===== config.mk =====
export PLATFORM = asap7
export DESIGN_NAME = axis_frame_validator_flat
export DESIGN_NICKNAME = d
export VERILOG_FILES = /design/src/rtl/frame_pkg.sv /design/src/rtl/axis_frame_validator_if.sv /design/src/rtl/frame_fifo.sv /design/src/rtl/axis_frame_validator.sv /design/src/flat_wrapper.sv
export SDC_FILE = /design/constraint.sdc
export NUM_CORES = 1
export LEC_CHECK = 0
export BUFFER_PORTS_ARGS = -buffer_cell BUFx4_ASAP7_75t_R
export CAP_MARGIN = 20
export CORE_MARGIN = 1
export CORE_UTILIZATION = 46
export CORNER = WC
export CTS_BUF_LIST = BUFx2_ASAP7_75t_R BUFx4_ASAP7_75t_R BUFx8_ASAP7_75t_R
export DETAILED_ROUTE_END_ITERATION = 12
export SLEW_MARGIN = 10
export SYNTH_ARGS = -nofsm -noshare
export SYNTH_HDL_FRONTEND = slang
export SYNTH_SLANG_ARGS = --single-unit

===== constraint.sdc =====
# times in ps, capacitances in fF
create_clock -name master_clock -period 1330 [get_ports master_clock]
set_input_delay 266 -clock master_clock [delete_from_list [all_inputs] [get_ports master_clock]]
set_output_delay 266 -clock master_clock [all_outputs]
set_load 1 [all_outputs]

===== src/rtl/frame_pkg.sv =====
// ---------------------------------------------------------------------------
// frame_pkg
// Shared definitions for the acquisition frame validator: the framing marker
// words, the default frame length, the validator state encoding and the
// layout of one store-and-forward FIFO entry.
// ---------------------------------------------------------------------------
package frame_pkg;

  localparam int DATA_W              = 32;
  localparam int IDX_W               = 3;   // word index inside a frame
  localparam int ERR_W               = 8;   // saturating error counters
  localparam int FRAME_CNT_W         = 16;  // wrapping committed-frame counter
  localparam int FRAME_WORDS_DEFAULT = 6;   // header, timestamp, 3 payload, footer

  localparam logic [DATA_W-1:0] HEADER_VALUE = 32'hAAAA_AAAA;
  localparam logic [DATA_W-1:0] FOOTER_VALUE = 32'h5555_5555;

  typedef enum logic [1:0] {
    ST_IDLE = 2'd0,   // hunting for a header word
    ST_BODY = 2'd1,   // storing a frame that is not yet committed
    ST_DROP = 2'd2    // discarding the rest of a broken frame up to tlast
  } state_e;

  // One FIFO slot: tlast travels with the data word.
  typedef struct packed {
    logic              last;
    logic [DATA_W-1:0] data;
  } fifo_entry_t;

endpackage


===== src/rtl/axis_frame_validator_if.sv =====
// ---------------------------------------------------------------------------
// axis_frame_validator_if
// AXI4-Stream style bundle (tdata/tvalid/tlast/tready) used for both the
// upstream acquisition stream and the validated stream towards the DMA.
//   master modport : drives tdata/tvalid/tlast, samples tready
//   slave  modport : samples tdata/tvalid/tlast, drives tready
// ---------------------------------------------------------------------------
interface axis_frame_validator_if;
  import frame_pkg::*;

  logic [DATA_W-1:0] tdata;
  logic              tvalid;
  logic              tlast;
  logic              tready;

  modport master (
    output tdata,
    output tvalid,
    output tlast,
    input  tready
  );

  modport slave (
    input  tdata,
    input  tvalid,
    input  tlast,
    output tready
  );

endinterface


===== src/rtl/frame_fifo.sv =====
// ---------------------------------------------------------------------------
// frame_fifo
// Store-and-forward FIFO with three pointers:
//   wr_ptr     - next slot to write (includes the frame being assembled)
//   commit_ptr - end of the last accepted frame; only words below it are
//                visible to the reader
//   rd_ptr     - next slot to present on the read side
// Pointers carry one extra wrap bit so full (2**AW words between wr_ptr and
// rd_ptr) and empty are distinguishable.
// Ports:
//   master_clock, resetn   clock / asynchronous active-low reset
//   wr_en, wr_entry        write one entry at wr_ptr
//   commit                 together with wr_en: accept the frame ending with
//                          this entry (commit_ptr <= wr_ptr + 1)
//   rollback               drop the uncommitted tail (wr_ptr <= commit_ptr)
//   rd_en                  reader accepts the entry at rd_ptr
//   rd_entry, rd_valid     committed entry at rd_ptr (zero when not valid)
//   full                   no free slot for another write
// ---------------------------------------------------------------------------
module frame_fifo
  import frame_pkg::*;
#(
  parameter int AW = 4
) (
  input  logic        master_clock,
  input  logic        resetn,
  input  logic        wr_en,
  input  fifo_entry_t wr_entry,
  input  logic        commit,
  input  logic        rollback,
  input  logic        rd_en,
  output fifo_entry_t rd_entry,
  output logic        rd_valid,
  output logic        full
);

  localparam int          DEPTH    = 1 << AW;
  localparam logic [AW:0] PTR_ONE  = (AW+1)'(1);
  localparam logic [AW:0] PTR_FULL = (AW+1)'(DEPTH);

  logic [AW:0] wr_ptr;
  logic [AW:0] commit_ptr;
  logic [AW:0] rd_ptr;
  logic        do_wr;
  logic        do_rd;

  fifo_entry_t mem [DEPTH];

  // Full counts uncommitted words as well: the frame being assembled holds
  // real slots until it is either committed or rolled back.
  assign full     = (wr_ptr - rd_ptr) == PTR_FULL;
  assign rd_valid = (rd_ptr != commit_ptr);
  assign rd_entry = rd_valid ? mem[rd_ptr[AW-1:0]] : '0;

  // A rollback discards the tail, so a write in the same cycle is moot.
  assign do_wr = wr_en & ~full & ~rollback;
  assign do_rd = rd_en & rd_valid;

  always_ff @(posedge master_clock) begin
    if (do_wr) begin
      mem[wr_ptr[AW-1:0]] <= wr_entry;
    end
  end

  // commit_ptr only ever advances, and rollback restores wr_ptr to it, so
  // wr_ptr can never fall below the committed region. Reads only move
  // rd_ptr, so a read in the same cycle as a commit or rollback is safe.
  always_ff @(posedge master_clock or negedge resetn) begin
    if (!resetn) begin
      wr_ptr     <= '0;
      commit_ptr <= '0;
      rd_ptr     <= '0;
    end else begin
      if (rollback) begin
        wr_ptr <= commit_ptr;
      end else if (do_wr) begin
        wr_ptr <= wr_ptr + PTR_ONE;
      end

      if (commit && do_wr) begin
        commit_ptr <= wr_ptr + PTR_ONE;
      end

      if (do_rd) begin
        rd_ptr <= rd_ptr + PTR_ONE;
      end
    end
  end

endmodule


===== src/rtl/axis_frame_validator.sv =====
// ---------------------------------------------------------------------------
// axis_frame_validator
// Checks fixed-length acquisition frames (header, timestamp, payload, footer)
// arriving on a stream that does not honour backpressure, and forwards only
// complete, well-formed frames to the DMA. Frames are assembled in a
// store-and-forward FIFO and become visible downstream only once the footer
// has been checked; broken frames are rolled back and counted.
// Ports:
//   master_clock       single clock
//   resetn             asynchronous active-low reset
//   s_data (slave)     upstream stream; tready = FIFO not full (advisory)
//   m_data (master)    validated stream; tlast only on footer words
//   frame_count[15:0]  committed frames, wrapping
//   hdr_err[7:0]       non-header words seen while hunting, saturating
//   len_err[7:0]       frames ended early by tlast, saturating
//   ftr_err[7:0]       bad footer value or missing tlast, saturating
//   ovf_err[7:0]       words lost to a full FIFO, saturating
//   dbg_state[1:0]     current validator state (0 idle, 1 body, 2 drop)
// ---------------------------------------------------------------------------
module axis_frame_validator
  import frame_pkg::*;
#(
  parameter int FIFO_AW     = 4,
  parameter int FRAME_WORDS = FRAME_WORDS_DEFAULT
) (
  input  logic                   master_clock,
  input  logic                   resetn,
  axis_frame_validator_if.slave  s_data,
  axis_frame_validator_if.master m_data,
  output logic [FRAME_CNT_W-1:0] frame_count,
  output logic [ERR_W-1:0]       hdr_err,
  output logic [ERR_W-1:0]       len_err,
  output logic [ERR_W-1:0]       ftr_err,
  output logic [ERR_W-1:0]       ovf_err,
  output logic [1:0]             dbg_state
);

  localparam logic [IDX_W-1:0] FOOTER_IDX = IDX_W'(FRAME_WORDS - 1);

  state_e           state;
  state_e           state_nxt;
  logic [IDX_W-1:0] idx;
  logic [IDX_W-1:0] idx_nxt;

  logic        wr_en;
  logic        commit;
  logic        rollback;
  logic        inc_frame;
  logic        inc_hdr;
  logic        inc_len;
  logic        inc_ftr;
  logic        inc_ovf;

  logic        fifo_full;
  logic        rd_valid;
  fifo_entry_t wr_entry;
  fifo_entry_t rd_entry;

  function automatic logic [ERR_W-1:0] sat_inc(input logic [ERR_W-1:0] v);
    return (v == {ERR_W{1'b1}}) ? v : v + ERR_W'(1);
  endfunction

  // Only committed footers can carry tlast into the FIFO: any earlier word
  // with tlast causes a rollback, so storing the raw tlast is sufficient.
  assign wr_entry = '{last: s_data.tlast, data: s_data.tdata};

  frame_fifo #(
    .AW (FIFO_AW)
  ) u_fifo (
    .master_clock (master_clock),
    .resetn       (resetn),
    .wr_en        (wr_en),
    .wr_entry     (wr_entry),
    .commit       (commit),
    .rollback     (rollback),
    .rd_en        (m_data.tready),
    .rd_entry     (rd_entry),
    .rd_valid     (rd_valid),
    .full         (fifo_full)
  );

  assign m_data.tvalid = rd_valid;
  assign m_data.tdata  = rd_entry.data;
  assign m_data.tlast  = rd_entry.last;
  assign s_data.tready = ~fifo_full;
  assign dbg_state     = state;

  always_ff @(posedge master_clock or negedge resetn) begin
    if (!resetn) begin
      state <= ST_IDLE;
      idx   <= '0;
    end else begin
      state <= state_nxt;
      idx   <= idx_nxt;
    end
  end

  // The source ignores tready, so every valid word is handled in the cycle
  // it arrives; a word that cannot be stored breaks the current frame.
  always_comb begin
    state_nxt = state;
    idx_nxt   = idx;
    wr_en     = 1'b0;
    commit    = 1'b0;
    rollback  = 1'b0;
    inc_frame = 1'b0;
    inc_hdr   = 1'b0;
    inc_len   = 1'b0;
    inc_ftr   = 1'b0;
    inc_ovf   = 1'b0;

    if (s_data.tvalid) begin
      unique case (state)
        ST_IDLE: begin
          if (s_data.tdata != HEADER_VALUE) begin
            inc_hdr = 1'b1;
          end else if (fifo_full) begin
            // No room even for the header: lose the whole frame.
            inc_ovf = 1'b1;
            if (!s_data.tlast) state_nxt = ST_DROP;
          end else if (s_data.tlast) begin
            // A header that is also the last word is a one-word frame.
            inc_len = 1'b1;
          end else begin
            wr_en     = 1'b1;
            idx_nxt   = IDX_W'(1);
            state_nxt = ST_BODY;
          end
        end

        ST_BODY: begin
          if (fifo_full) begin
            rollback  = 1'b1;
            inc_ovf   = 1'b1;
            state_nxt = s_data.tlast ? ST_IDLE : ST_DROP;
          end else if (idx == FOOTER_IDX) begin
            if (s_data.tdata == FOOTER_VALUE && s_data.tlast) begin
              wr_en     = 1'b1;
              commit    = 1'b1;
              inc_frame = 1'b1;
              state_nxt = ST_IDLE;
            end else begin
              rollback  = 1'b1;
              inc_ftr   = 1'b1;
              state_nxt = s_data.tlast ? ST_IDLE : ST_DROP;
            end
          end else if (s_data.tlast) begin
            rollback  = 1'b1;
            inc_len   = 1'b1;
            state_nxt = ST_IDLE;
          end else begin
            wr_en   = 1'b1;
            idx_nxt = idx + IDX_W'(1);
          end
        end

        ST_DROP: begin
          if (s_data.tlast) state_nxt = ST_IDLE;
        end

        default: begin
          state_nxt = ST_IDLE;
        end
      endcase
    end

    if (state_nxt != ST_BODY) idx_nxt = '0;
  end

  always_ff @(posedge master_clock or negedge resetn) begin
    if (!resetn) begin
      frame_count <= '0;
      hdr_err     <= '0;
      len_err     <= '0;
      ftr_err     <= '0;
      ovf_err     <= '0;
    end else begin
      if (inc_frame) frame_count <= frame_count + FRAME_CNT_W'(1);
      if (inc_hdr)   hdr_err     <= sat_inc(hdr_err);
      if (inc_len)   len_err     <= sat_inc(len_err);
      if (inc_ftr)   ftr_err     <= sat_inc(ftr_err);
      if (inc_ovf)   ovf_err     <= sat_inc(ovf_err);
    end
  end

endmodule


===== src/flat_wrapper.sv =====
// flat-port wrapper written by rule: the top's interface ports become plain ports
module axis_frame_validator_flat import frame_pkg::*;
#(
  parameter int FIFO_AW     = 4,
  parameter int FRAME_WORDS = FRAME_WORDS_DEFAULT
)
  (master_clock, resetn, frame_count, hdr_err, len_err, ftr_err, ovf_err, dbg_state, s_data_tdata, s_data_tvalid, s_data_tlast, s_data_tready, m_data_tdata, m_data_tvalid, m_data_tlast, m_data_tready);
  axis_frame_validator_if s_data_i ();
  axis_frame_validator_if m_data_i ();
  input  logic master_clock;
  input  logic resetn;
  output logic [FRAME_CNT_W-1:0] frame_count;
  output logic [ERR_W-1:0] hdr_err;
  output logic [ERR_W-1:0] len_err;
  output logic [ERR_W-1:0] ftr_err;
  output logic [ERR_W-1:0] ovf_err;
  output logic [1:0] dbg_state;
  input wire logic [$bits(s_data_i.tdata)-1:0] s_data_tdata;
  input wire logic [$bits(s_data_i.tvalid)-1:0] s_data_tvalid;
  input wire logic [$bits(s_data_i.tlast)-1:0] s_data_tlast;
  output wire logic [$bits(s_data_i.tready)-1:0] s_data_tready;
  output wire logic [$bits(m_data_i.tdata)-1:0] m_data_tdata;
  output wire logic [$bits(m_data_i.tvalid)-1:0] m_data_tvalid;
  output wire logic [$bits(m_data_i.tlast)-1:0] m_data_tlast;
  input wire logic [$bits(m_data_i.tready)-1:0] m_data_tready;
  assign s_data_i.tdata = s_data_tdata;
  assign s_data_i.tvalid = s_data_tvalid;
  assign s_data_i.tlast = s_data_tlast;
  assign s_data_tready = s_data_i.tready;
  assign m_data_tdata = m_data_i.tdata;
  assign m_data_tvalid = m_data_i.tvalid;
  assign m_data_tlast = m_data_i.tlast;
  assign m_data_i.tready = m_data_tready;
  axis_frame_validator #(.FIFO_AW(FIFO_AW), .FRAME_WORDS(FRAME_WORDS)) u_core (.master_clock(master_clock), .resetn(resetn), .s_data(s_data_i), .m_data(m_data_i), .frame_count(frame_count), .hdr_err(hdr_err), .len_err(len_err), .ftr_err(ftr_err), .ovf_err(ovf_err), .dbg_state(dbg_state));
endmodule

==> impl_results.rst, run 1 <==
.. list-table::
   :header-rows: 1

   * - Metric
     - Value
   * - Number of instances in the synthesized netlist
     - 3361
   * - # H-tree levels
     - 3
   * - CTS clock-pin slew for the worst setup and hold paths
     - 21 ps
   * - Post-route cell area
     - 449.2 µm²
   * - Number of antenna diodes
     - 0
   * - Number of buffers on the longest clock path
     - 3
   * - Sum Neg Setup Slack
     - 0 ps
   * - Initial detailed-routing violation count
     - 564
   * - Shortest clock period the worst path allows after layout
     - 1090 ps
   * - Height of the die
     - 32.44 µm
   * - Std-Cell Core Area
     - 919.4 µm²
   * - Maximum number of pins on one net before global-route repair
     - 98
   * - Final slew viol count
     - 0
   * - Unrepaired setup endpoints after global routing
     - no
   * - Power per Cell Area
     - 2839 mW/mm²
   * - Detailed-placement wirelength estimate
     - 5.934 mm
   * - Initial core utilization
     - 46.36%
   * - Wire length per cell after detailed routing
     - 2.753 µm
   * - Number of global-route vias before repair
     - 26.57k
   * - Global router's overall resource usage
     - 11.48%
   * - Flop and latch count out of synthesis
     - 596
   * - Data arrival time of the worst path
     - 824 ps
   * - Net count, final
     - 3391
   * - Number of max-cap violations
     - 0
   * - CP max stage delay
     - 129 ps
   * - Clock tree from TritonCTS
     - built
   * - Wirelength, routed
     - 10.16 mm
   * - Ports
     - 122
   * - Number of buffers inserted for hold repair after clock tree synthesis
     - 0
   * - Warnings, synthesis
     - 1
   * - Clock net sink count
     - 596
   * - CP endpoint kind
     - output port
   * - Synthesized area per cell
     - 0.1268 µm²
   * - Critical path startpoint category
     - flop
   * - Switching power share of the total
     - 31.18%
   * - Cell chosen for the clock root
     - BUFx8_ASAP7_75t_R
   * - Final Power
     - 0.001275 W
   * - Part of the power in registers
     - 34.1%
   * - Cell chain of the critical path
     - BUFx6f -> BUFx5 -> NAND2x1 -> OA211x2 -> OR3x1 -> AO21x1 -> AND3x1 -> BUFx4
   * - Worst voltage drop across the vdd grid
     - 1.297 mV
   * - Number of detailed-routing iterations run before antenna repair
     - 4
   * - DR vias/cell
     - 8.053
   * - Leak pwr
     - 5605 nW
   * - Die area
     - 0.001052 mm²
   * - Gr ovfl total
     - 0
   * - Maximum fanout along the worst path
     - 84
   * - Clock insertion delay at the later pin of the skew report
     - 131 ps
   * - Sequential element share of the synthesized area
     - 42.17%
   * - CP required
     - 1064 ps
   * - Growth of design area from synthesis to finish
     - 5.381%
   * - Cell-internal power
     - 0.0008719 W
   * - Category of the most critical setup path
     - flop to output port
   * - Commonest cells after routing, fill and taps aside
     - NAND2x1_ASAP7_75t_R, DFFHQNx1_ASAP7_75t_R, OA21x2_ASAP7_75t_R
   * - Post-CTS sizing
     - 0
   * - DIE WIDTH
     - 32.44 µm
   * - Most common library cell in the layout ignoring fill and taps
     - NAND2x1_ASAP7_75t_R
   * - Headroom to the max-slew limit
     - 14.85%
   * - Total DRC errors in the routed layout
     - 0
   * - Period utilisation layout
     - 81.93%
   * - Register-to-register setup slack
     - 437 ps
   * - Share of power burned in combinational logic
     - 38.0%
   * - Antenna viol nets, final
     - 0
   * - Count of standard-cell rows
     - 112
   * - Cts bufs inserted
     - 76
   * - Instance area at placement
     - 429.4 µm²
   * - Synth top area share
     - 36.12%
   * - Maximum clock frequency
     - 0.9177 GHz
   * - Number of distinct library cell variants in the gate-level netlist after synthesis
     - 34
   * - Status
     - complete, no violations
   * - Final Wtd Congestion
     - 0.5770
   * - Clock network power share
     - 27.8%
   * - Clock Skew
     - 9.576 ps
   * - Actual slew at the worst max-slew pin
     - 272.5 ps
   * - Minimum hold slack
     - 85.36 ps
   * - Slowest stage cell on the critical path
     - DFFASRHQNx1_ASAP7_75t_R
   * - Count of buffers from port buffering
     - 121
   * - Total via count in the routed design
     - 29.73k
   * - Worst min path class
     - flop to flop
   * - Post-synthesis cell area
     - 426.2 µm²
   * - Wire length of the first global-routing pass
     - 15.10 mm
   * - Switch Pwr
     - 0.0003975 W
   * - Final-report hold violation count
     - 0
   * - Cell type with the highest aggregate area in the netlist
     - DFFHQNx1_ASAP7_75t_R
   * - Top cells by area, synth
     - DFFHQNx1_ASAP7_75t_R, NAND2x1_ASAP7_75t_R, OA21x2_ASAP7_75t_R, OA211x2_ASAP7_75t_R, DFFASRHQNx1_ASAP7_75t_R
   * - Ratio of cells with drive above 1 in the final layout
     - 35.80%
   * - Setup Fix Bufs, Post-CTS
     - 0
   * - Number of setup violations in the final report
     - 0
area by class of cell:
type / instances / area [µm²]
tap: 281 / 8.194
timing repair buffer: 167 / 17.03
clock buffer: 128 / 18.91
multi-input combinational: 2095 / 206.4
clock inverter: 7 / 0.4520
fill: 4749 / 470.2
sequential: 596 / 179.7
tie: 68 / 2.974
inverter: 350 / 15.41
synth_stat cells:
cell / instances
DFFHQNx1_ASAP7_75t_R: 528
NAND2x1_ASAP7_75t_R: 753
OR5x2_ASAP7_75t_R: 3
BUFx2_ASAP7_75t_R: 274
OA211x2_ASAP7_75t_R: 265
AND2x2_ASAP7_75t_R: 15
AND4x1_ASAP7_75t_R: 85
OR5x1_ASAP7_75t_R: 14
BUFx4f_ASAP7_75t_R: 7
INVx1_ASAP7_75t_R: 349
OAI21x1_ASAP7_75t_R: 9
OR3x1_ASAP7_75t_R: 151
AO21x2_ASAP7_75t_R: 60
DFFASRHQNx1_ASAP7_75t_R: 68
AND3x1_ASAP7_75t_R: 62
NOR2x1_ASAP7_75t_R: 16
AO33x2_ASAP7_75t_R: 1
NOR3x1_ASAP7_75t_R: 1
AOI21x1_ASAP7_75t_R: 5
BUFx3_ASAP7_75t_R: 25
AND5x1_ASAP7_75t_R: 5
INVx2_ASAP7_75t_R: 1
TIEHIx1_ASAP7_75t_R: 1
OA33x2_ASAP7_75t_R: 1
XNOR2x1_ASAP7_75t_R: 1
BUFx6f_ASAP7_75t_R: 13
XNOR2x2_ASAP7_75t_R: 48
AOI211x1_ASAP7_75t_R: 1
AO21x1_ASAP7_75t_R: 63
OA21x2_ASAP7_75t_R: 489
OR2x2_ASAP7_75t_R: 10
AO22x1_ASAP7_75t_R: 1
OR4x1_ASAP7_75t_R: 28
XOR2x2_ASAP7_75t_R: 8
sequential cells by signal, summed over array words and instances, names as in the netlist:
register	cells
u_core.u_fifo.rd_ptr	5
u_core.u_fifo.commit_ptr	5
u_core.ftr_err	8
u_core.hdr_err	8
u_core.frame_count	16
u_core.u_fifo.mem	528
u_core.len_err	8
u_core.idx	3
u_core.dbg_state	2
u_core.u_fifo.wr_ptr	5
u_core.ovf_err	8
critical path: cells and delay by family (launching register included):
family	cells	cell delay [ps]
AO/OA/AOI/OAI	2	103
buffers and inverters	3	265
flip-flops	1	129
AND/OR/NAND/NOR	3	108
stage by stage:
step                      setup WS (ps)  instances  util [%]
after floorplan                   521.8       3428         -
after global placement            337.2       3556     46.70
after detailed placement          331.2       3556     46.70
after CTS                         257.9       3691     48.81
after global routing              216.1       3692     48.86
final                             240.4       3692     48.86
final timing paths:
path	from	end	depth (start not counted)
setup reg to reg	u_core.u_fifo.rd_ptr[3]	u_core.u_fifo.mem[1][20]	6
setup / recovery	u_core.u_fifo.rd_ptr[1]	m_data_tdata[3]	8
max in group asynchronous	resetn	u_core.frame_count[13]	2
min in group asynchronous	resetn	u_core.ovf_err[2]	1
hold / removal	u_core.ftr_err[7]	u_core.ftr_err[7]	1
hold reg to reg	u_core.ftr_err[7]	u_core.ftr_err[7]	1
per-layer routing:
metal  vias up  part of all wire, %  GRT usage (%)  routed length (µm)
M7           -                    0              0                   0
M4         210                   10          2.972                1026
M1       11060                    -              -                   -
M3        1639                   48          23.01                4831
M6           0                    0              0                   0
M2       16820                   40          27.77                4067
M5           0                  2.4          2.303                 239
power by group through the flow:
stage	registers (W)	clock network (W)	logic (W)
detailed placement	0.000448	0	0.000482
CTS	0.000435	0.000358	0.000484
finish	0.000435	0.000355	0.000485
global route	0.000436	0.000373	0.000507
global placement	0.000448	0	0.000482
floorplan	0.000442	0	0.000383
cell families (layout without fill, tap and decap cells):
family	after synthesis	count (layout)	synth area share, %
AND/OR/NAND/NOR	1143	1143	24.02
AO/OA/AOI/OAI	895	895	22.21
buffers and inverters	669	652	9.431
flip-flops	596	596	42.17
XOR/XNOR	57	57	2.148
other	1	68	0.01026
No activity file was read; power rests on OpenSTA's default activity.
==> run 2, diff against run 1 <==
--- a/config.mk
+++ b/config.mk
@@ -5,6 +5,7 @@
 export SDC_FILE = /design/constraint.sdc
 export NUM_CORES = 1
 export LEC_CHECK = 0
+export ABC_AREA = 1
 export BUFFER_PORTS_ARGS = -buffer_cell BUFx4_ASAP7_75t_R
 export CAP_MARGIN = 20
 export CORE_MARGIN = 1
==> constraint.sdc (replaced) <==
# times in ps, capacitances in fF
create_clock -name master_clock -period 1120 [get_ports master_clock]
set_input_delay 224 -clock master_clock [delete_from_list [all_inputs] [get_ports master_clock]]
set_output_delay 224 -clock master_clock [all_outputs]
set_load 1 [all_outputs]
==> impl_results.rst, run 2 <==
.. list-table::
   :header-rows: 1

   * - Metric
     - Value
   * - Wire length the detailed router placed on M2
     - 5.160 mm
   * - Clock tree from TritonCTS
     - built
   * - Cell chain of the critical path
     - INVx4 -> NOR2x1 -> BUFx6f -> NAND2x1 -> OA211x2 -> AO21x1 -> AO21x1 -> AOI21x1 -> BUFx4
   * - Filler Cells Inserted
     - 5840
   * - Most common library cell in the layout ignoring fill and taps
     - NAND2x1_ASAP7_75t_R
   * - Minimum hold slack
     - 81.86 ps
   * - Growth of design area from synthesis to finish
     - 4.318%
   * - Status
     - complete, no violations
   * - Unrepaired setup endpoints after global routing
     - no
   * - Fraction of the mapped netlist area in simple logic gates
     - 28.24%
   * - Final Wtd Congestion
     - 0.5684
   * - Worst min path class
     - flop to flop
   * - Number of instances in the synthesized netlist
     - 4086
   * - Number of buffers inserted for hold repair after clock tree synthesis
     - 0
   * - Min-delay src
     - u_core.ftr_err[7]
   * - Number of setup violations in the final report
     - 0
   * - Hold path endpoint
     - u_core.ftr_err[7]
   * - Initial detailed-routing violation count
     - 612
   * - Reg-to-reg critical path startpoint
     - u_core.u_fifo.rd_ptr[0]
   * - Worst reg-to-reg path cell count
     - 12
   * - Wire length of the first global-routing pass
     - 19.11 mm
   * - Setup Fix Bufs, Post-CTS
     - 0
   * - Cell-internal power
     - 0.001446 W
   * - Top cells by instance count after synthesis
     - NAND2x1_ASAP7_75t_R, INVx1_ASAP7_75t_R, OAI21x1_ASAP7_75t_R
   * - M3 WL post-DR
     - 6.377 mm
   * - Routed length on M4
     - 1.147 mm
   * - Sum Neg Setup Slack
     - 0 ps
   * - Post-synthesis cell area
     - 521.7 µm²
   * - Std-Cell Core Area
     - 0.001126 mm²
   * - CP endpoint kind
     - output port
   * - Synthesized-area fraction occupied by adder cells
     - 0%
   * - Headroom to the max-slew limit
     - 12.13%
   * - Initial core utilization
     - 46.32%
   * - CTS clock-pin slew for the worst setup and hold paths
     - 21 ps
   * - Maximum clock frequency
     - 0.9628 GHz
   * - Critical path startpoint category
     - flop
   * - Category of the most critical setup path
     - flop to output port
   * - Clock network power share
     - 17.9%
   * - Cell chosen for the clock root
     - BUFx8_ASAP7_75t_R
   * - Number of max-cap violations
     - 0
   * - Cts bufs inserted
     - 77
   * - Synthesized area per cell
     - 0.1277 µm²
   * - Net count, final
     - 4086
   * - Sequential element share of the synthesized area
     - 34.46%
   * - Shortest clock period the worst path allows after layout
     - 1039 ps
   * - Flop and latch count out of synthesis
     - 596
   * - Part of the power in registers
     - 33.5%
   * - Register-to-register setup slack
     - 232 ps
   * - Ports
     - 122
   * - Number of distinct library cell variants in the gate-level netlist after synthesis
     - 36
   * - Number of detailed-routing iterations run before antenna repair
     - 4
   * - Final standard cell utilization of the core
     - 48.32%
   * - Slowest stage cell on the critical path
     - DFFASRHQNx1_ASAP7_75t_R
   * - Antenna viol nets, final
     - 0
   * - Total via count in the routed design
     - 35.63k
   * - CP required
     - 896 ps
   * - Final-report hold violation count
     - 0
   * - Cell type with the highest aggregate area in the netlist
     - DFFHQNx1_ASAP7_75t_R
   * - Count of buffers from port buffering
     - 121
   * - Share of flip-flops with an asynchronous set or reset
     - 11.41%
   * - Leak pwr
     - 5662 nW
   * - Wirelength, routed
     - 13.02 mm
   * - Flip-flop count of the largest register, all copies and words added
     - 528
   * - DR vias/cell
     - 8.067
   * - Synth Flop Type
     - DFFHQNx1_ASAP7_75t_R
   * - DIE WIDTH
     - 35.68 µm
   * - # H-tree levels
     - 3
   * - Most frequent cell on the critical path
     - AO21x1_ASAP7_75t_R
   * - Worst voltage drop across the vdd grid
     - 2.761 mV
   * - Power per Cell Area
     - 4521 mW/mm²
   * - Maximum fanout along the worst path
     - 36
   * - Post-CTS sizing
     - 0
   * - Gr ovfl total
     - 0
   * - CP max stage delay
     - 139 ps
   * - Data arrival time of the worst path
     - 815 ps
   * - Uppermost routed layer
     - M5
   * - Ratio of cells with drive above 1 in the final layout
     - 14.10%
   * - Post-route cell area
     - 544.2 µm²
   * - Maximum number of pins on one net before global-route repair
     - 75
   * - Fraction of the mapped netlist area in compound gates
     - 24.77%
   * - Xor and xnor area share after synthesis
     - 1.568%
   * - Dominant combinational cell family by area after synthesis
     - simple AND/OR/NAND/NOR gates
   * - Count of standard-cell rows
     - 124
   * - Total DRC errors in the routed layout
     - 0
   * - Most numerous cell in the Yosys netlist
     - NAND2x1_ASAP7_75t_R
   * - Wire length per cell after detailed routing
     - 2.949 µm
   * - Final slew viol count
     - 0
   * - Clock Skew
     - 9.906 ps
   * - Warnings, synthesis
     - 1
   * - Final Power
     - 0.002461 W
   * - Die area
     - 0.001273 mm²
   * - Clock net sink count
     - 596
   * - FF-to-FF End
     - u_core.u_fifo.mem[15][1]
   * - Top cells by area, synth
     - DFFHQNx1_ASAP7_75t_R, NAND3x1_ASAP7_75t_R, OAI21x1_ASAP7_75t_R, NAND2x1_ASAP7_75t_R, AO21x1_ASAP7_75t_R
   * - Global router's overall resource usage
     - 12.16%
   * - Hold Path Stages
     - 1
   * - Period utilisation layout
     - 92.74%
   * - Commonest cells after routing, fill and taps aside
     - NAND2x1_ASAP7_75t_R, INVx1_ASAP7_75t_R, OAI21x1_ASAP7_75t_R
   * - Number of antenna diodes
     - 0
   * - Switch Pwr
     - 0.001009 W
   * - Switching power share of the total
     - 41.01%
   * - Instance area at placement
     - 524.2 µm²
   * - Share of power burned in combinational logic
     - 48.7%
   * - Number of global-route vias before repair
     - 31.55k
   * - Detailed-placement wirelength estimate
     - 7.586 mm
   * - Actual slew at the worst max-slew pin
     - 281.2 ps
   * - Storage cell area
     - 179.7 µm²
   * - Number of buffers on the longest clock path
     - 3
   * - Synth top area share
     - 29.51%
   * - Height of the die
     - 35.68 µm
   * - Clock insertion delay at the later pin of the skew report
     - 134 ps
   * - Multi-input combinational cell area
     - 284.7 µm²
## run 2: cells by family (layout without fill, tap and decap cells)
kind of cell / after synthesis / after routing
flip-flops: 596 / 596
other: 1 / 68
XOR/XNOR: 51 / 51
buffers and inverters: 985 / 938
AND/OR/NAND/NOR: 1263 / 1263
AO/OA/AOI/OAI: 1190 / 1190
## run 2: worst max-delay path by stage
stage                            startpoint                  endpoint  slack [ps]  cells after the start
floorplan                   s_data_tdata[1]  u_core.u_fifo.mem[6][10]         384                     16
global placement            s_data_tdata[2]  u_core.u_fifo.mem[7][26]         206                     14
detailed placement          s_data_tdata[0]  u_core.u_fifo.mem[7][28]         202                     14
CTS                 u_core.u_fifo.rd_ptr[0]          m_data_tdata[21]          75                      9
global route        u_core.u_fifo.rd_ptr[0]          m_data_tdata[21]          38                      9
finish              u_core.u_fifo.rd_ptr[0]          m_data_tdata[21]          81                      9
## run 2: critical path: cells and delay by family, from the launching register on
kind | cells | cell delay, ps
buffers and inverters | 3 | 225
AOI/OAI and AO/OA | 4 | 170
DFF | 1 | 139
and+or+nand+nor | 2 | 122
## run 2: metal layers
layer  vias to the layer above  global-route usage (%)
M1                       13110                       -
M2                       20370                   29.64
M3                        1909                   24.90
M4                         246                   2.256
M5                           0                   2.136
M6                           0                       0
M7                           -                       0
## run 2: power groups by stage
stage	clock network [W]	logic (W)	registers, W
2_1_floorplan	0	0.00100	0.000824
3_3_place_gp	0	0.00120	0.000841
3_5_place_dp	0	0.00120	0.000841
4_1_cts	0.000442	0.00120	0.000824
5_1_grt	0.000461	0.00126	0.000831
6_report	0.000440	0.00120	0.000823
## run 2: area by class of cell
class	count	share of cell area (%)
Tap cell	311	1.666
Tie cell	68	0.5466
Sequential cell	596	33.03
Clock inverter	15	0.1688
Clock buffer	121	3.502
Timing Repair Buffer	202	3.879
Inverter	600	4.892
Multi-Input combinational cell	2504	52.32
## run 2: metrics by stage
stage	std cells	setup WS, ps
floorplan	4153	384.3
global placement	4281	206.4
detailed placement	4281	202.4
CTS	4417	74.80
global route	4417	37.72
finish	4417	81.32
==> run 3, diff against run 2 <==
--- a/config.mk
+++ b/config.mk
@@ -13,6 +13,7 @@
 export CORNER = WC
 export CTS_BUF_LIST = BUFx2_ASAP7_75t_R BUFx4_ASAP7_75t_R BUFx8_ASAP7_75t_R
 export DETAILED_ROUTE_END_ITERATION = 12
+export PLACE_DENSITY = 0.72
 export SLEW_MARGIN = 10
 export SYNTH_ARGS = -nofsm -noshare
 export SYNTH_HDL_FRONTEND = slang
==> constraint.sdc (replaced) <==
# times in ps, capacitances in fF
create_clock -name master_clock -period 1200 [get_ports master_clock]
set_input_delay 240 -clock master_clock [delete_from_list [all_inputs] [get_ports master_clock]]
set_output_delay 240 -clock master_clock [all_outputs]
set_load 1 [all_outputs]
==> impl_results.rst, run 3 (same netlist as run 2, synthesis figures left out) <==
.. list-table::
   :header-rows: 1

   * - Metric
     - Value
   * - Data arrival time of the worst path
     - 821 ps
   * - Final Wtd Congestion
     - 0.5583
   * - Number of buffers on the longest clock path
     - 3
   * - Cts bufs inserted
     - 76
   * - Share of power burned in combinational logic
     - 48.9%
   * - Flip-flop count of the largest register, all copies and words added
     - 528
   * - Number of detailed-routing iterations run before antenna repair
     - 6
   * - Growth of design area from synthesis to finish
     - 4.145%
   * - Cell-internal power
     - 0.001336 W
   * - Post-route cell area
     - 543.3 µm²
   * - Worst reg-to-reg path cell count
     - 13
   * - Commonest cells after routing, fill and taps aside
     - NAND2x1_ASAP7_75t_R, INVx1_ASAP7_75t_R, OAI21x1_ASAP7_75t_R
   * - Total via count in the routed design
     - 36.16k
   * - Maximum clock frequency
     - 0.9425 GHz
   * - Switch Pwr
     - 0.0009393 W
   * - Maximum fanout along the worst path
     - 28
   * - Ports
     - 122
   * - Net count, final
     - 4092
   * - Wirelength, routed
     - 12.58 mm
   * - CP max stage delay
     - 129 ps
   * - Worst min path class
     - flop to flop
   * - Status
     - complete, no violations
   * - Maximum number of pins on one net before global-route repair
     - 69
   * - Unrepaired setup endpoints after global routing
     - no
   * - CTS clock-pin slew for the worst setup and hold paths
     - 20 ps
   * - Clock insertion delay at the later pin of the skew report
     - 138 ps
   * - DIE WIDTH
     - 35.68 µm
   * - Height of the die
     - 35.68 µm
   * - Setup Fix Bufs, Post-CTS
     - 0
   * - Detailed-placement wirelength estimate
     - 7.390 mm
   * - Part of the power in registers
     - 33.7%
   * - Number of max-cap violations
     - 0
   * - Number of antenna diodes
     - 0
   * - Slowest stage cell on the critical path
     - BUFx2_ASAP7_75t_R
   * - # H-tree levels
     - 3
   * - Antenna viol nets, final
     - 0
   * - Count of standard-cell rows
     - 124
   * - Final slew viol count
     - 0
   * - Die area
     - 0.001273 mm²
   * - Cell chosen for the clock root
     - BUFx8_ASAP7_75t_R
   * - Post-layout instance count excluding filler cells
     - 4419
   * - Count of placed standard cells including taps
     - 4288
   * - Final-report hold violation count
     - 0
   * - Global router's overall resource usage
     - 11.71%
   * - Sum Neg Setup Slack
     - 0 ps
   * - Switching power share of the total
     - 41.19%
   * - Cell chain of the critical path
     - INVx4 -> NOR2x1 -> BUFx2 -> NAND2x1 -> OA211x2 -> AO21x1 -> AO21x1 -> AOI21x1 -> BUFx4
   * - Most frequent cell on the critical path
     - AO21x1_ASAP7_75t_R
   * - Wire length per cell after detailed routing
     - 2.847 µm
   * - Clock network power share
     - 17.4%
   * - Actual slew at the worst max-slew pin
     - 284.1 ps
   * - Initial core utilization
     - 46.32%
   * - Instance area at placement
     - 524.2 µm²
   * - Initial detailed-routing violation count
     - 640
   * - Total DRC errors in the routed layout
     - 0
   * - Leak pwr
     - 5639 nW
   * - Post-CTS sizing
     - 0
   * - Number of buffers inserted for hold repair after clock tree synthesis
     - 0
   * - Power per Cell Area
     - 4197 mW/mm²
   * - Clock tree from TritonCTS
     - built
   * - Shortest clock period the worst path allows after layout
     - 1061 ps
   * - Std-Cell Core Area
     - 0.001126 mm²
   * - Most common library cell in the layout ignoring fill and taps
     - NAND2x1_ASAP7_75t_R
   * - Period utilisation layout
     - 88.41%
   * - Critical path startpoint category
     - flop
   * - Ratio of cells with drive above 1 in the final layout
     - 14.07%
   * - Worst voltage drop across the vdd grid
     - 2.650 mV
   * - Hold Path Stages
     - 1
   * - Wire length of the first global-routing pass
     - 18.64 mm
   * - CP top delay family
     - buffers and inverters
   * - DR vias/cell
     - 8.182
   * - CP endpoint kind
     - output port
   * - CP required
     - 960 ps
   * - Count of buffers from port buffering
     - 121
   * - Category of the most critical setup path
     - flop to output port
   * - Number of setup violations in the final report
     - 0
   * - Number of global-route vias before repair
     - 32.30k
   * - CP Depth
     - 9
   * - Register-to-register setup slack
     - 292 ps
   * - Sum of buffers and inverters on the critical path
     - 3
   * - Gr ovfl total
     - 0
   * - Clock Skew
     - 12.47 ps
   * - Final standard cell utilization of the core
     - 48.24%
   * - Clock net sink count
     - 596
   * - Headroom to the max-slew limit
     - 11.23%
==> run 3: cell types whose count changed in the layout (fill, tap and decap cells not counted), moves of 5 or more <==
cell	before	now
BUFx2_ASAP7_75t_R	39	47
BUFx3_ASAP7_75t_R	16	25
BUFx5_ASAP7_75t_R	25	30
BUFx6f_ASAP7_75t_R	21	9
BUFx8_ASAP7_75t_R	100	94
INVx2_ASAP7_75t_R	14	6
==> run 3: per-layer routing <==
| layer | global-route usage [%] | routed length [µm] |
|---|---|---|
| M2 | 28.03 | 4547 |
| M3 | 24.31 | 6252 |
| M4 | 2.668 | 1517 |
| M5 | 1.678 | 263 |
| M6 | 0 | 0 |
| M7 | 0 | 0 |
==> run 3: area by class of cell <==
cell class,instances,area (µm²)
Timing Repair Buffer,209,21.10
Clock buffer,118,18.23
Fill cell,5617,583.0
Clock inverter,13,0.8602
Tap cell,311,9.069
Multi-Input combinational cell,2504,284.7
Sequential cell,596,179.7
Tie cell,68,2.974
Inverter,600,26.62
==> run 3: power by group through the flow <==
| stage | clock (W) | combinational, W | sequential, W |
|---|---|---|---|
| after floorplan | 0 | 0.000934 | 0.000769 |
| after global placement | 0 | 0.00110 | 0.000783 |
| after detailed placement | 0 | 0.00111 | 0.000784 |
| after CTS | 0.000397 | 0.00111 | 0.000768 |
| after global routing | 0.000414 | 0.00116 | 0.000775 |
| final | 0.000397 | 0.00112 | 0.000768 |
==> run 3: worst reg2reg max path, stage by stage (launching register included) <==
cell and delay, ps:
DFFASRHQNx1_ASAP7_75t_R 163, BUFx2_ASAP7_75t_R 100, XOR2x2_ASAP7_75t_R 59, NOR2x2_ASAP7_75t_R 27, NAND2x1_ASAP7_75t_R 19, OAI21x1_ASAP7_75t_R 39
NOR2x1_ASAP7_75t_R 57, OAI21x1_ASAP7_75t_R 32, AOI21x1_ASAP7_75t_R 51, BUFx5_ASAP7_75t_R 98, NAND2x1_ASAP7_75t_R 67, BUFx3_ASAP7_75t_R 103
NAND2x1_ASAP7_75t_R 44, OAI21x1_ASAP7_75t_R 17
==> run 3: path summary, 6_finish.rpt <==
| path | from | endpoint |
|---|---|---|
| min in group asynchronous | resetn | u_core.len_err[4] |
| worst min-delay path | u_core.ftr_err[7] | u_core.ftr_err[7] |
| max in group asynchronous | resetn | u_core.ftr_err[0] |
| worst max register to register | u_core.u_fifo.rd_ptr[3] | u_core.u_fifo.mem[7][11] |
| worst min register to register | u_core.ftr_err[7] | u_core.ftr_err[7] |
| worst max-delay path | u_core.u_fifo.rd_ptr[0] | m_data_tdata[6] |
==> run 3: metrics by stage <==
step,worst slack (ps),total power [W],hold WS [ps]
after floorplan,448.3,0.001703,78.09
after global placement,212.6,0.001886,81.73
after detailed placement,218.7,0.001893,83.04
after CTS,141.2,0.002277,83.06
after global routing,109.2,0.002350,87.55
final,139.0,0.002280,80.99
